### src/rtl/rst_seq_gen.sv
// Reset sequencer: synchronises the external reset release, holds all domains in reset for a
// fixed time, releases them one by one with a stagger, and runs a per-domain tick divider.
// A rising edge on soft_rst_req while running replays the hold/release sequence.
module rst_seq_gen #(
    parameter int unsigned N_DOM       = 2,
    parameter int unsigned SYNC_STAGES = 2,
    parameter int unsigned HOLD_CYC    = 16,
    parameter int unsigned STAGGER_CYC = 4,
    parameter int unsigned DIV_W       = 8
) (
    input  logic                   clk,
    input  logic                   rst,
    input  logic                   soft_rst_req,
    input  logic [N_DOM*DIV_W-1:0] div_val,
    output logic [N_DOM-1:0]       dom_rst_n,
    output logic [N_DOM-1:0]       dom_tick,
    output logic                   soft_rst_ack,
    output logic                   seq_busy
);

    // The state register leaving StAssert acts as the final synchroniser stage.
    localparam int unsigned SyncW = SYNC_STAGES - 1;
    localparam int unsigned HoldW = $clog2(HOLD_CYC + 1);
    localparam int unsigned StagW = $clog2(STAGGER_CYC + 1);
    localparam int unsigned IdxW  = (N_DOM > 1) ? $clog2(N_DOM) : 1;

    localparam logic [HoldW-1:0] HoldLast = HoldW'(HOLD_CYC - 1);
    localparam logic [StagW-1:0] StagLast = StagW'(STAGGER_CYC - 1);
    localparam logic [IdxW-1:0]  IdxLast  = IdxW'(N_DOM - 1);

    typedef enum logic [1:0] {
        StAssert,
        StHold,
        StRelease,
        StRun
    } state_t;

    state_t           r_state, w_state_d;
    logic [SyncW-1:0] r_sync;
    logic [HoldW-1:0] r_hold, w_hold_d;
    logic [StagW-1:0] r_stag, w_stag_d;
    logic [IdxW-1:0]  r_idx, w_idx_d;
    logic [N_DOM-1:0] r_rst_n, w_rst_n_d;
    logic             r_soft, w_soft_d;
    logic             r_ack, w_ack_d;
    logic             r_busy, w_busy_d;
    logic             r_soft_prev;
    logic             w_soft_rise;

    assign w_soft_rise = soft_rst_req & ~r_soft_prev;

    // Reset-release synchroniser: assertion is asynchronous, release shifts a 1 through.
    always_ff @(posedge clk or negedge rst) begin
        if (!rst) begin
            r_sync <= '0;
        end else begin
            r_sync[0] <= 1'b1;
            for (int unsigned k = 1; k < SyncW; k++) begin
                r_sync[k] <= r_sync[k-1];
            end
        end
    end

    // Sequencer state and registered outputs.
    always_ff @(posedge clk or negedge rst) begin
        if (!rst) begin
            r_state     <= StAssert;
            r_hold      <= '0;
            r_stag      <= '0;
            r_idx       <= '0;
            r_rst_n     <= '0;
            r_soft      <= 1'b0;
            r_ack       <= 1'b0;
            r_busy      <= 1'b1;
            r_soft_prev <= 1'b0;
        end else begin
            r_state     <= w_state_d;
            r_hold      <= w_hold_d;
            r_stag      <= w_stag_d;
            r_idx       <= w_idx_d;
            r_rst_n     <= w_rst_n_d;
            r_soft      <= w_soft_d;
            r_ack       <= w_ack_d;
            r_busy      <= w_busy_d;
            r_soft_prev <= soft_rst_req;
        end
    end

    // Next-state logic: hold counter, stagger counter and per-domain release vector.
    always_comb begin
        w_state_d = r_state;
        w_hold_d  = r_hold;
        w_stag_d  = r_stag;
        w_idx_d   = r_idx;
        w_rst_n_d = r_rst_n;
        w_soft_d  = r_soft;
        w_ack_d   = 1'b0;
        unique case (r_state)
            StAssert: begin
                w_rst_n_d = '0;
                if (r_sync[SyncW-1]) begin
                    w_state_d = StHold;
                    w_hold_d  = '0;
                end
            end
            StHold: begin
                if (r_hold == HoldLast) begin
                    w_rst_n_d[0] = 1'b1;
                    w_stag_d     = '0;
                    if (N_DOM == 1) begin
                        w_state_d = StRun;
                        w_ack_d   = r_soft;
                        w_soft_d  = 1'b0;
                    end else begin
                        w_state_d = StRelease;
                        w_idx_d   = IdxW'(1);
                    end
                end else begin
                    w_hold_d = r_hold + HoldW'(1);
                end
            end
            StRelease: begin
                if (r_stag == StagLast) begin
                    w_rst_n_d[r_idx] = 1'b1;
                    w_stag_d         = '0;
                    if (r_idx == IdxLast) begin
                        w_state_d = StRun;
                        w_ack_d   = r_soft;
                        w_soft_d  = 1'b0;
                    end else begin
                        w_idx_d = r_idx + IdxW'(1);
                    end
                end else begin
                    w_stag_d = r_stag + StagW'(1);
                end
            end
            StRun: begin
                // Soft reset skips the synchroniser: the request is already in this clock domain.
                if (w_soft_rise) begin
                    w_rst_n_d = '0;
                    w_state_d = StHold;
                    w_hold_d  = '0;
                    w_soft_d  = 1'b1;
                end
            end
            default: begin
                w_state_d = StAssert;
                w_rst_n_d = '0;
            end
        endcase
        w_busy_d = (w_state_d != StRun);
    end

    assign dom_rst_n    = r_rst_n;
    assign soft_rst_ack = r_ack;
    assign seq_busy     = r_busy;

    for (genvar i = 0; i < N_DOM; i++) begin : g_dom
        logic [DIV_W-1:0] r_cnt, r_div, w_cnt_inc, w_div_in;
        logic             r_tick;

        assign w_cnt_inc = r_cnt + DIV_W'(1);
        assign w_div_in  = div_val[i*DIV_W +: DIV_W];

        // Divider: divisor is latched at release and at every wrap, so mid-count changes wait.
        always_ff @(posedge clk or negedge rst) begin
            if (!rst) begin
                r_cnt  <= '0;
                r_div  <= '0;
                r_tick <= 1'b0;
            end else if (!w_rst_n_d[i]) begin
                r_cnt  <= '0;
                r_div  <= '0;
                r_tick <= 1'b0;
            end else if (!r_rst_n[i] || (r_cnt == r_div)) begin
                r_cnt  <= '0;
                r_div  <= w_div_in;
                r_tick <= (w_div_in == '0);
            end else begin
                r_cnt  <= w_cnt_inc;
                r_tick <= (w_cnt_inc == r_div);
            end
        end

        assign dom_tick[i] = r_tick;
    end

endmodule

### config.mk
export PLATFORM = ihp-sg13g2
export DESIGN_NAME = rst_seq_gen
export DESIGN_NICKNAME = d
export VERILOG_FILES = /design/src/rtl/rst_seq_gen.sv
export SDC_FILE = /design/constraint.sdc
export NUM_CORES = 1
export LEC_CHECK = 0
export ABC_AREA = 1
export BUFFER_PORTS_ARGS = -buffer_cell sg13g2_buf_2
export CAP_MARGIN = 15
export CORE_MARGIN = 24
export CORE_UTILIZATION = 50
export CTS_BUF_LIST = sg13g2_buf_4
export DETAILED_ROUTE_END_ITERATION = 8
export PLACE_DENSITY = 0.71
export SYNTH_ARGS = -nofsm -noshare
export SYNTH_HDL_FRONTEND = slang
export SYNTH_SLANG_ARGS = --single-unit
### constraint.sdc
create_clock -name clk -period 1.32 [get_ports clk]
set_input_delay 0.066 -clock clk [delete_from_list [all_inputs] [get_ports clk]]
set_output_delay 0.066 -clock clk [all_outputs]
set_load 0.01 [all_outputs]
# Word level (Yosys, flattened, before mapping)
# Index checks and enable logic that the tools add are counted.
[classes]
magnitude_cmp = 2
bitwise = 3
n_mux = 43
eq_ne = 18
n_addsub = 5
n_reduce_logical = 15
[ops]
columns = ["operator", "count"]
rows = [
  ["8-bit 2-to-1 mux", 8],
  ["8-bit equality test", 4],
  ["8-bit by 1-bit adder with 8-bit output (second input constant)", 2],
  ["8-bit zero test", 2],
  ["1-bit 2-to-1 mux", 15],
  ["5-bit 2-to-1 mux", 3],
  ["5-bit case mux with 3 select lines", 1],
  ["2-bit 2-to-1 mux", 7],
  ["2-bit inequality test (second input constant)", 7],
  ["2-bit case mux with 4 select lines", 1],
  ["4-bit AND reduction", 2],
  ["3-bit 2-to-1 mux", 2],
  ["3-bit case mux with 2 select lines", 1],
  ["5-bit by 1-bit adder with 5-bit output (second input constant)", 1],
  ["5-bit by 4-bit equality test with 1-bit output (second input constant)", 1],
  ["2-bit equality test (second input constant)", 2],
  ["2-bit by 1-bit inequality test with 1-bit output (second input constant)", 2],
  ["1-bit case mux with 2 select lines", 2],
  ["1-bit case mux with 4 select lines", 1],
  ["2-bit nonzero test", 2],
  ["3-bit by 1-bit adder with 3-bit output (second input constant)", 1],
  ["3-bit by 2-bit equality test with 1-bit output (second input constant)", 1],
  ["1-bit case mux with 3 select lines", 1],
  ["3-bit AND reduction", 1],
  ["other kinds (14)", 16],
]
[totals]
word_cells = 102
inputBits = 19
out_inout_bits = 6
reg_bits = 52

# Logic depth before layout (Yosys ltp)
# Gate-level depths: netlist of the first run.
[depth]
word_depth = 8
mapped_depth = 9
ltp_nobuf = 9

# Worst setup path before layout of the first run
# Ideal clock, no wire load.
[synth_path]
path_kind = "register to register"
from = "reg r_state[1]"
to = "reg g_dom[1].r_div[5]"
stages_incl_launch_ff = 9
required_time_ps = 1193
n_path_buf = 1
t_arrival_ps = 979
synth_period_minus_slack_ps = 1106
slack_ps = 214
setup_time_ps = 127
cell_sequence = "dfrbpq_1 > inv_2 > nor2_2 > nand4_1 > nand2b_2 > o21ai_1 > nand2b_2 > buf_4 > o21ai_1"
[synth_between]
elab_chain_cells = 3
word_cells_on_any_way = 6
classes_between = "eq/ne: 3; mux: 2; reduce/logical: 1"
[synth_lines]
columns = ["item", "line_no", "source"]
rows = [
  ["start: declaration", "38", "state_t r_state, w_state_d;"],
  ["start signal: assignment", "67", "r_state <= StAssert;"],
  ["start signal: assignment", "77", "r_state <= w_state_d;"],
  ["2-bit equality test / 2-bit zero test (equally long branches)", "98", "unique case (r_state)"],
  ["1-bit case mux with 3 select lines (*)", "98", ""],
  ["2-bit by 1-bit inequality test with 1-bit output (no line) / 8-bit 2-to-1 mux (equally long branches)", "--", ""],
  ["end signal: assignment", "177", "r_div <= w_div_in;"],
  ["end: declaration", "159", "logic [DIV_W-1:0] r_cnt, r_div, w_cnt_inc, w_div_in;"],
]
# Every way passes the cells marked *; elsewhere a longest branch is shown, timed or not.
# A chain may end at the register's enable or synchronous reset.

# Worst setup path after layout of the first run
[layout_path]
from = "reg g_dom[0].r_cnt[1]"
to = "reg g_dom[0].r_tick"
[layout_between]
elab_chain_cells = 4
word_cells_on_any_way = 6
classes_between = "add/sub: 1; eq/ne: 2; mux: 2; reduce/logical: 1"
[layout_lines]
columns = ["item", "line_no", "source"]
rows = [
  ["start: declaration", "159", ""],
  ["start signal: assignment", "180", "r_cnt <= w_cnt_inc;"],
  ["8-bit by 1-bit adder with 8-bit output / 8-bit equality test (equally long branches)", "162, 175", ""],
  ["8-bit equality test / 1-bit logical OR (equally long branches)", "181, 175", ""],
  ["1-bit 2-to-1 mux (*)", "175", "end else if (!r_rst_n[i] || (r_cnt == r_div)) begin"],
  ["1-bit 2-to-1 mux (*)", "171", "end else if (!w_rst_n_d[i]) begin"],
  ["end signal: assignment", "178", "r_tick <= (w_div_in == '0);"],
  ["end signal: assignment", "181", "r_tick <= (w_cnt_inc == r_div);"],
  ["end: declaration", "160", "logic r_tick;"],
]
# Marks and branches as above.

==> results of run 1 <==
## sequential cells by signal (all words and copies together) (netlist names)
name / count
r_stag: 3
g_dom.r_cnt: 16
r_soft_prev: 1
r_sync: 1
r_hold: 5
g_dom.r_div: 16
r_idx: 1
seq_busy: 1
r_state: 2
soft_rst_ack: 1
g_dom.r_tick: 2
dom_rst_n: 2
r_soft: 1
## power by group through the flow
stage / clock network (W) / logic, W / registers (W)
after floorplan: 0 / 0.000537 / 0.00261
after global placement: 0 / 0.000736 / 0.00264
after detailed placement: 0 / 0.000750 / 0.00264
after CTS: 0.000617 / 0.000759 / 0.00261
after global routing: 0.000675 / 0.000873 / 0.00263
final: 0.000592 / 0.000758 / 0.00262
## metrics by stage
stage / TNS [ns] / total power, W
global placement: 0 / 0.00338
detailed placement: 0 / 0.00339
floorplan: 0 / 0.00315
global route: -0.0201 / 0.00418
finish: 0 / 0.00397
CTS: 0 / 0.00399
## metal layers
metal,GRT usage (%),up-vias
Metal5,0,-
Metal4,0,0
Metal3,8.37,29
Metal2,12.1,909
Metal1,-,1146
## cells in the mapped netlist, drive strengths merged
cell	instances	area, µm²
xnor2	17	247
nand3b	2	25.4
nor4	2	21.8
nand2	43	316
nand4	5	54.4
dfrbpq	52	2550
nand2b	7	79.8
nand3	20	181
nor3	14	171
xor2	10	145
nor2	40	298
a21oi	9	87.1
buf	5	45.4
tiehi	1	7.26
o21ai	27	245
inv	49	270
nor2b	5	52.6
## kinds of logic after synthesis
kind of cell    Yosys count  share of synthesized area, %
simple gates            138                          25.0
compound gates           36                          6.93
buf+inv                  54                          6.59
flops                    52                          53.1
xor+xnor                 27                          8.18
other cells               1                         0.151
## worst paths after layout
check                                       start  slack [ns]                 to  depth (start not counted)
worst max-delay path            g_dom[0].r_cnt[1]        0.10    g_dom[0].r_tick                          7
worst min-delay path                  div_val[12]        0.01  g_dom[1].r_div[4]                          3
worst max register to register  g_dom[0].r_cnt[1]        0.10    g_dom[0].r_tick                          7
worst min register to register             r_soft        0.28       soft_rst_ack                          2
max in group asynchronous                     rst        0.80  g_dom[0].r_cnt[2]                          3
min in group asynchronous                     rst        0.06  g_dom[1].r_div[3]                          1
## worst max-delay path, delay by kind of cell, from the launching register on
| family | cells | cell delay, ns |
|---|---|---|
| buffers and inverters | 1 | 0.13 |
| and+or+nand+nor | 5 | 0.64 |
| AOI/OAI and AO/OA | 1 | 0.09 |
| DFF | 1 | 0.22 |
## final cells by class
cell class | instances | area (µm²)
timing repair buffer | 58 | 501
fill | 492 | 3800
inverter | 49 | 270
clock inverter | 4 | 21.8
multi-input combinational | 201 | 1920
tie | 1 | 7.26
clock buffer | 9 | 131
sequential | 52 | 2550
## timing repair
item,4_1_cts,5_1_grt
resized for setup,0,2
endpoints found under the setup margin,0,22
setup buffers,0,8
hold buffers,1,1
hold endpoints to repair,1,1
==> run_results.csv, run 1 <==
group,metric,value,unit
logic_synthesis,syn_nets,327,
logic_synthesis,syn_area_per_cell,15.6,µm²
die,initial_utilization,52.1,%
sta,relSlewSlack,90.1,%
final_layout,antennaDiodeCount,0,
critical_path,cp.required,1.43,ns
sta,finClkSkew,0.00601,ns
sta,timing.hold.ws,0.0146,ns
place,dpl_cell_area,0.00515,mm²
critical_path,cp.arrival,1.32,ns
drt,first_pass_iters,4,
final_layout,layout.nets,391,
critical_path,critPathMaxFanout,6,
sta,timing.final.crit_period,1.22,ns
die,core,0.00921,mm²
logic_synthesis,yosys_register_bits,52,
sta,fmax,823,MHz
die,row_count,25,
drt,final_antenna_net_count,0,
min_path,min_path_type,"in -> reg",
final_layout,layout_commonest_cell,"inv_1",
critical_path,critPathLaunchType,"register",
place,hpwl,5940,µm
drt,metal2_length,3860,µm
sta,hold_viol_final,0,
final_layout,syn2layout_area_growth,12.8,%
final_layout,drive_gt1_share,15.8,%
global_routing,grt_first_pass_wirelength,12300,µm
critical_path,cpMostUsedCell,"nand3_1",
drt,wl_metal4,144,µm
die,die_area,0.0213,mm²
run_status,status,"finished, final reports clean",
place,dp.cells,351,
run,maxCapViolations,0,
power_and_ir_drop,power_frac_clock,14.9,%
logic_synthesis,yosysWarnings,1,
die,die_y,146,µm
die,num_io_pins,25,
power_and_ir_drop,p_sw,0.000905,W
sta,drv_fanout,0,
place,dp_slack,0.0281,ns
global_routing,antenna_found_initial,0,
critical_path,slowest_stage,"dfrbpq_1",
critical_path,path_class,"reg -> reg",
place,gp_congestion,0.479,
final_layout,utilization,58.7,%
clock_tree,cts_tree,"done",
logic_synthesis,ys_types,26,
clock_tree,cts-root-buf,"buf_4",
final_layout,final_cells,374,
power_and_ir_drop,swShare,22.8,%
final_layout,final_area,0.00541,mm²
global_routing,track_usage,5.01,%
drt,viasPerCell,5.57,
power_and_ir_drop,pwr-share-comb,19.1,%
power_and_ir_drop,seqPwrFrac,66.0,%
power_and_ir_drop,p_int,0.00306,W
critical_path,crit_chain,"nand3_1 > nor3_2 > buf_2 > nand4_1 > nand2_1 > nand3_1 > a21oi_1",
final_layout,final_cell_mix,"51 x inv_1, 50 x dfrbpq_1, 42 x nand2_1, 38 x nor2_1, 30 x buf_2",
global_routing,grt_pass1_vias,2105,
drt,drtIter0Drc,93,
logic_synthesis,synthCells,308,
drt,drcViolationCount,0,
sta,worst-slew-pin-transition,0.248,ns
sta,worst_slack,0.105,ns
drt,dr_wl_metal3,3530,µm
global_routing,grt_max_degree,9,
drt,routed.top_layer,"Metal4",
power_and_ir_drop,power-per-cell-area,734,mW/mm²
critical_path,endpoint_kind,"register",
critical_path,critPathMaxStageDelay,0.22,ns
drt,wl,7540,µm
sta,setup-violations-final,0,
power_and_ir_drop,leakagePower,263,nW
global_routing,grt.overflow.total,0,
clock_tree,cts_buffers,9,
place,port_buffers,24,
sta,finalCritPeriodShare,92.1,%
die,well_tap_count,0,
clock_tree,cts-htree-levels,3,
power_and_ir_drop,ir_drop,0.00590,V
clock_tree,path_clk_slew,0.05,ns
sta,rsz0062_at_grt,"yes",
drt,num_vias,2084,
die,chipWidth,146,µm
clock_tree,cts_sinks,52,
sta,slew_viol_final,0,
logic_synthesis,syn_area,0.00479,mm²
logic_synthesis,yosysSeqAreaShare,53.1,%
clock_tree,clk_latency,0.23,ns
drt,route.detailed.wl_per_inst,20.2,µm
clock_tree,cts_buffer_depth,2,
(Power assumes the default switching activity.)
==> inputs of run 2 (changes only) <==
Clock period 1.32 ns to 1.4 ns, I/O delays scaled along.
==> run 2 against run 1 <==
- total power fell by 5.6%
- setup slack improved by 0.031 ns
- count of clock-buffer cells in the layout did not move
- maximum frequency fell by 3.9%
- largest cell class unchanged
- sequential cell count did not move
- clock skew rose by 0.0034 ns
==> run_results.csv, run 2 (same netlist as run 1, synthesis figures left out) <==
group,metric,value,unit
die,initial_utilization,52.1,%
place,gp_congestion,0.480,
sta,relSlewSlack,90.5,%
drt,wl,7800,µm
final_layout,layout_commonest_cell,"dfrbpq_1",
clock_tree,cts-htree-levels,3,
sta,finClkSkew,0.00938,ns
run_status,status,"finished, final reports clean",
sta,hold_viol_final,0,
clock_tree,path_clk_slew,0.05,ns
drt,first_pass_iters,6,
global_routing,grt_pass1_vias,2131,
final_layout,drive_gt1_share,14.5,%
critical_path,critPathMaxFanout,6,
sta,timing.final.crit_period,1.26,ns
critical_path,cp.arrival,1.37,ns
critical_path,cp.required,1.50,ns
critical_path,slowest_stage,"dfrbpq_1",
global_routing,antenna_found_initial,0,
critical_path,critPathLaunchType,"register",
sta,timing.hold.ws,0.0127,ns
clock_tree,cts_sinks,52,
final_layout,multi_input_area,0.00192,mm²
sta,setup-violations-final,0,
drt,drcViolationCount,0,
drt,drtIter0Drc,103,
place,dp.cells,347,
place,port_buffers,24,
clock_tree,cts_tree,"done",
final_layout,seq_area,0.00255,mm²
drt,viasPerCell,5.58,
sta,drv_fanout,0,
final_layout,final_cell_mix,"52 x dfrbpq_1, 51 x inv_1, 42 x nand2_1, 38 x nor2_1",
final_layout,nFillCells,491,
final_layout,reg_top3,"g_dom.r_cnt: 16 flops, g_dom.r_div: 16 flops, r_hold: 5 flops",
final_layout,final_cells,372,
clock_tree,clk_latency,0.24,ns
power_and_ir_drop,power-per-cell-area,690,mW/mm²
clock_tree,cts_buffers,9,
final_layout,layout.nets,389,
sta,fmax,791,MHz
global_routing,grt.overflow.total,0,
drt,num_vias,2074,
critical_path,crit_chain,"inv_2 > nor2_2 > nand4_1 > nand2b_2 > o21ai_1 > nand2b_2 > buf_1 > o21ai_1",
die,die_area,0.0213,mm²
sta,rsz0062_at_grt,"no",
die,row_count,25,
run,maxCapViolations,0,
critical_path,path_class,"reg -> reg",
critical_path,endpoint_kind,"register",
sta,finalCritPeriodShare,90.3,%
sta,slew_viol_final,0,
drt,final_antenna_net_count,0,
sta,worst-slew-pin-transition,0.237,ns
final_layout,syn2layout_area_growth,13.2,%
power_and_ir_drop,ir_drop,0.0133,V
global_routing,track_usage,5.24,%
final_layout,antennaDiodeCount,0,
die,chipWidth,146,µm
final_layout,utilization,58.9,%
global_routing,grt_max_degree,9,
drt,route.detailed.wl_per_inst,21.0,µm
power_and_ir_drop,leakagePower,263,nW
die,well_tap_count,0,
clock_tree,cts-root-buf,"buf_4",
clock_tree,cts_buffer_depth,2,
sta,setup-tns-final,0,ns
place,hpwl,5940,µm
critical_path,critPathMaxStageDelay,0.23,ns
die,die_y,146,µm
global_routing,grt_first_pass_wirelength,12600,µm
die,core,0.00921,mm²
min_path,min_path_type,"in -> reg",
die,num_io_pins,25,
-- run 2: final cells by class --
class | count | area share, %
Sequential cell | 52 | 46.9
Multi-Input combinational cell | 201 | 35.4
Timing Repair Buffer | 56 | 9.70
Inverter | 49 | 4.98
Clock buffer | 9 | 2.41
Clock inverter | 4 | 0.401
Tie cell | 1 | 0.134
-- run 2: where the power goes --
part	total, W	internal (W)	switching [W]
combinational	0.000714	0.000282	0.000432
sequential	0.00246	0.00234	0.000117
clock	0.000569	0.000246	0.000323
-- run 2: path summary, 6_finish.rpt --
path / from / end / slack, ns / depth (start not counted)
setup reg to reg: r_state[1] / g_dom[1].r_div[1] / 0.14 / 8
max in group asynchronous: rst / r_stag[1] / 0.89 / 3
setup / recovery: r_state[1] / g_dom[1].r_div[1] / 0.14 / 8
hold reg to reg: r_hold[4] / r_hold[4] / 0.28 / 2
hold / removal: div_val[8] / g_dom[1].r_div[0] / 0.01 / 3
min in group asynchronous: rst / g_dom[1].r_div[7] / 0.04 / 1
-- run 2: timing repair --
action	4_1_cts	5_1_grt
gates resized for setup	0	1
hold buffers	3	4
endpoints found under the hold margin	3	4
setup endpoints to repair	0	16
setup buffers	0	5
-- run 2: stage by stage --
step | area [µm²] | worst slack (ns) | total power [W]
final | 5430 | 0.136 | 0.00374
after global routing | 5430 | 0.0107 | 0.00394
after CTS | 5320 | 0.0707 | 0.00376
after detailed placement | 5110 | 0.0821 | 0.00319
after global placement | 5110 | 0.154 | 0.00317
after floorplan | 4790 | 0.294 | 0.00297
-- run 2: per-layer routing --
metal | share of wire (%) | GRT usage (%) | routed length (µm) | vias to the layer above
Metal5 | 0 | 0 | 0 | -
Metal4 | 1.7 | 0.0214 | 132 | 0
Metal3 | 44 | 8.21 | 3430 | 30
Metal2 | 54 | 13.3 | 4230 | 906
Metal1 | - | - | - | 1138
-- run 2: critical path, delay by kind of cell, from the launching register on --
kind,cells,cell delay (ns)
simple gates,4,0.47
buf+inv,2,0.19
flops,1,0.23
compound gates,2,0.24
==> inputs of run 3 (changes only) <==
Settings changed: CORE_ASPECT_RATIO from default to 1.75, CTS_BUF_LIST sg13g2_buf_4 to default.
==> run 3 against run 2 <==
- cell count is 1.3% higher
- die area increased by 1.7%
- maximum frequency fell by 2.1%
- critical path type unchanged
- sequential power hardly changed
- largest power group unchanged
==> run_results.csv, run 3 (same netlist as run 1, synthesis figures left out) <==
group,metric,value,unit
power_and_ir_drop,power-per-cell-area,693,mW/mm²
critical_path,r2r-end,"g_dom[1].r_cnt[4]",
die,chipWidth,122,µm
drt,metal2_length,4670,µm
drt,route.detailed.wl_per_inst,20.7,µm
critical_path,critPathLaunchType,"register",
sta,drv_fanout,0,
run,maxCapViolations,0,
sta,timing.hold.ws,0.0231,ns
critical_path,crit_start,"r_state[1]",
global_routing,antenna_found_initial,0,
drt,wl,7820,µm
global_routing,grt_max_degree,9,
clock_tree,path_clk_slew,0.05,ns
drt,final_antenna_net_count,0,
critical_path,cp.arrival,1.40,ns
final_layout,layout.nets,394,
sta,finalCritPeriodShare,92.2,%
sta,worst-slew-pin-transition,0.266,ns
final_layout,final_cell_mix,"51 x inv_1, 51 x dfrbpq_1, 42 x nand2_1, 38 x nor2_1, 30 x buf_2",
drt,wl_metal4,288,µm
sta,hold_viol_final,0,
critical_path,cp.required,1.51,ns
global_routing,grt_pass1_vias,2027,
die,core,0.00922,mm²
place,gp_congestion,0.482,
sta,relSlewSlack,89.4,%
die,die_area,0.0217,mm²
clock_tree,cts_tree,"done",
min_path,min_path_cells,3,
sta,finClkSkew,0.00491,ns
clock_tree,cts-htree-levels,3,
critical_path,reg2reg_from,"r_state[1]",
drt,viasPerCell,5.65,
clock_tree,cts_sinks,52,
min_path,hold_start,"div_val[10]",
min_path,min_path_type,"in -> reg",
place,hpwl,6130,µm
global_routing,grt_first_pass_wirelength,12700,µm
final_layout,syn2layout_area_growth,13.7,%
place,port_buffers,24,
global_routing,track_usage,5.38,%
die,row_count,33,
critical_path,rrSetupSlack,0.11,ns
critical_path,critPathMaxFanout,7,
drt,drcViolationCount,0,
sta,slew_viol_final,0,
critical_path,endpoint_kind,"register",
clock_tree,clk_latency,0.23,ns
die,die_y,178,µm
final_layout,drive_gt1_share,15.4,%
die,num_io_pins,25,
run_status,status,"finished, final reports clean",
min_path,hold_end,"g_dom[1].r_div[2]",
power_and_ir_drop,ir_drop,0.00508,V
power_and_ir_drop,leakagePower,260,nW
drt,num_vias,2129,
clock_tree,cts_buffers,9,
final_layout,reg_top3,"g_dom.r_cnt: 16 flops, g_dom.r_div: 16 flops, r_hold: 5 flops",
drt,first_pass_iters,4,
die,initial_utilization,52.0,%
global_routing,grt.overflow.total,0,
drt,dr_wl_metal3,2850,µm
power_and_ir_drop,report.power.total,0.00378,W
drt,drtIter0Drc,94,
clock_tree,cts-root-buf,"buf_4",
critical_path,path_class,"reg -> reg",
sta,timing.final.crit_period,1.29,ns
sta,setup-tns-final,0,ns
die,well_tap_count,0,
critical_path,reg2reg_depth,8,
final_layout,antennaDiodeCount,0,
sta,setup-violations-final,0,
sta,fmax,775,MHz
clock_tree,cts_buffer_depth,2,
[run 3: how the worst max path moves through the flow]
| stage | endpoint | slack [ns] | depth (start not counted) |
|---|---|---|---|
| 6_report | g_dom[1].r_cnt[4] | 0.11 | 8 |
| 3_3_place_gp | g_dom[0].r_tick | -0.03 | 8 |
| 2_1_floorplan | g_dom[1].r_div[5] | 0.29 | 8 |
| 5_1_grt | g_dom[0].r_cnt[5] | -0.009 | 9 |
| 3_5_place_dp | g_dom[0].r_tick | -0.0009 | 8 |
| 4_1_cts | g_dom[1].r_div[6] | 0.05 | 8 |
[run 3: critical path, stage by stage, from the launching register on]
cell,delay [ns]
dfrbpq_1,0.24
inv_2,0.04
nor2_2,0.08
nand4_1,0.15
nand2b_2,0.18
o21ai_1,0.11
nand2b_2,0.10
buf_1,0.18
nor3_2,0.08
[run 3: power breakdown]
part,switching (W),total (W),internal (W)
logic,0.000450,0.000757,0.000307
registers,0.000118,0.00246,0.00235
clock network,0.000313,0.000559,0.000246
total,0.000881,0.00378,0.00290
[run 3: routing by layer]
metal	share of wire [%]	up-vias	track usage [%]
Metal1	-	1153	-
Metal2	60	933	15.3
Metal3	37	43	7.06
Metal4	3.7	0	0
Metal5	0	-	0
[run 3: layout make-up]
class                      instances  area, µm²
clock buffer                       9        131
clock inverter                     4       21.8
fill                             500       3770
inverter                          49        270
multi-input combinational        201       1920
sequential                        52       2550
tie                                1       7.26
timing repair buffer              61        550
[run 3: per-stage QoR]
step | utilization (%) | instance area (µm²) | cells | setup WS, ns
3_3_place_gp | 55.3 | 5100 | 345 | -0.0278
5_1_grt | 59.1 | 5450 | 377 | -0.00875
3_5_place_dp | 55.3 | 5100 | 345 | -0.000855
2_1_floorplan | - | 4790 | 308 | 0.294
6_report | 59.1 | 5450 | 377 | 0.109
4_1_cts | 57.9 | 5330 | 364 | 0.0477
[run 3: timing repair]
item,CTS,global route
pin swaps,2,5
gates resized for setup,0,3
hold buffers,4,1
setup endpoints to repair,1,20
endpoints found under the hold margin,4,1
setup buffers,2,12
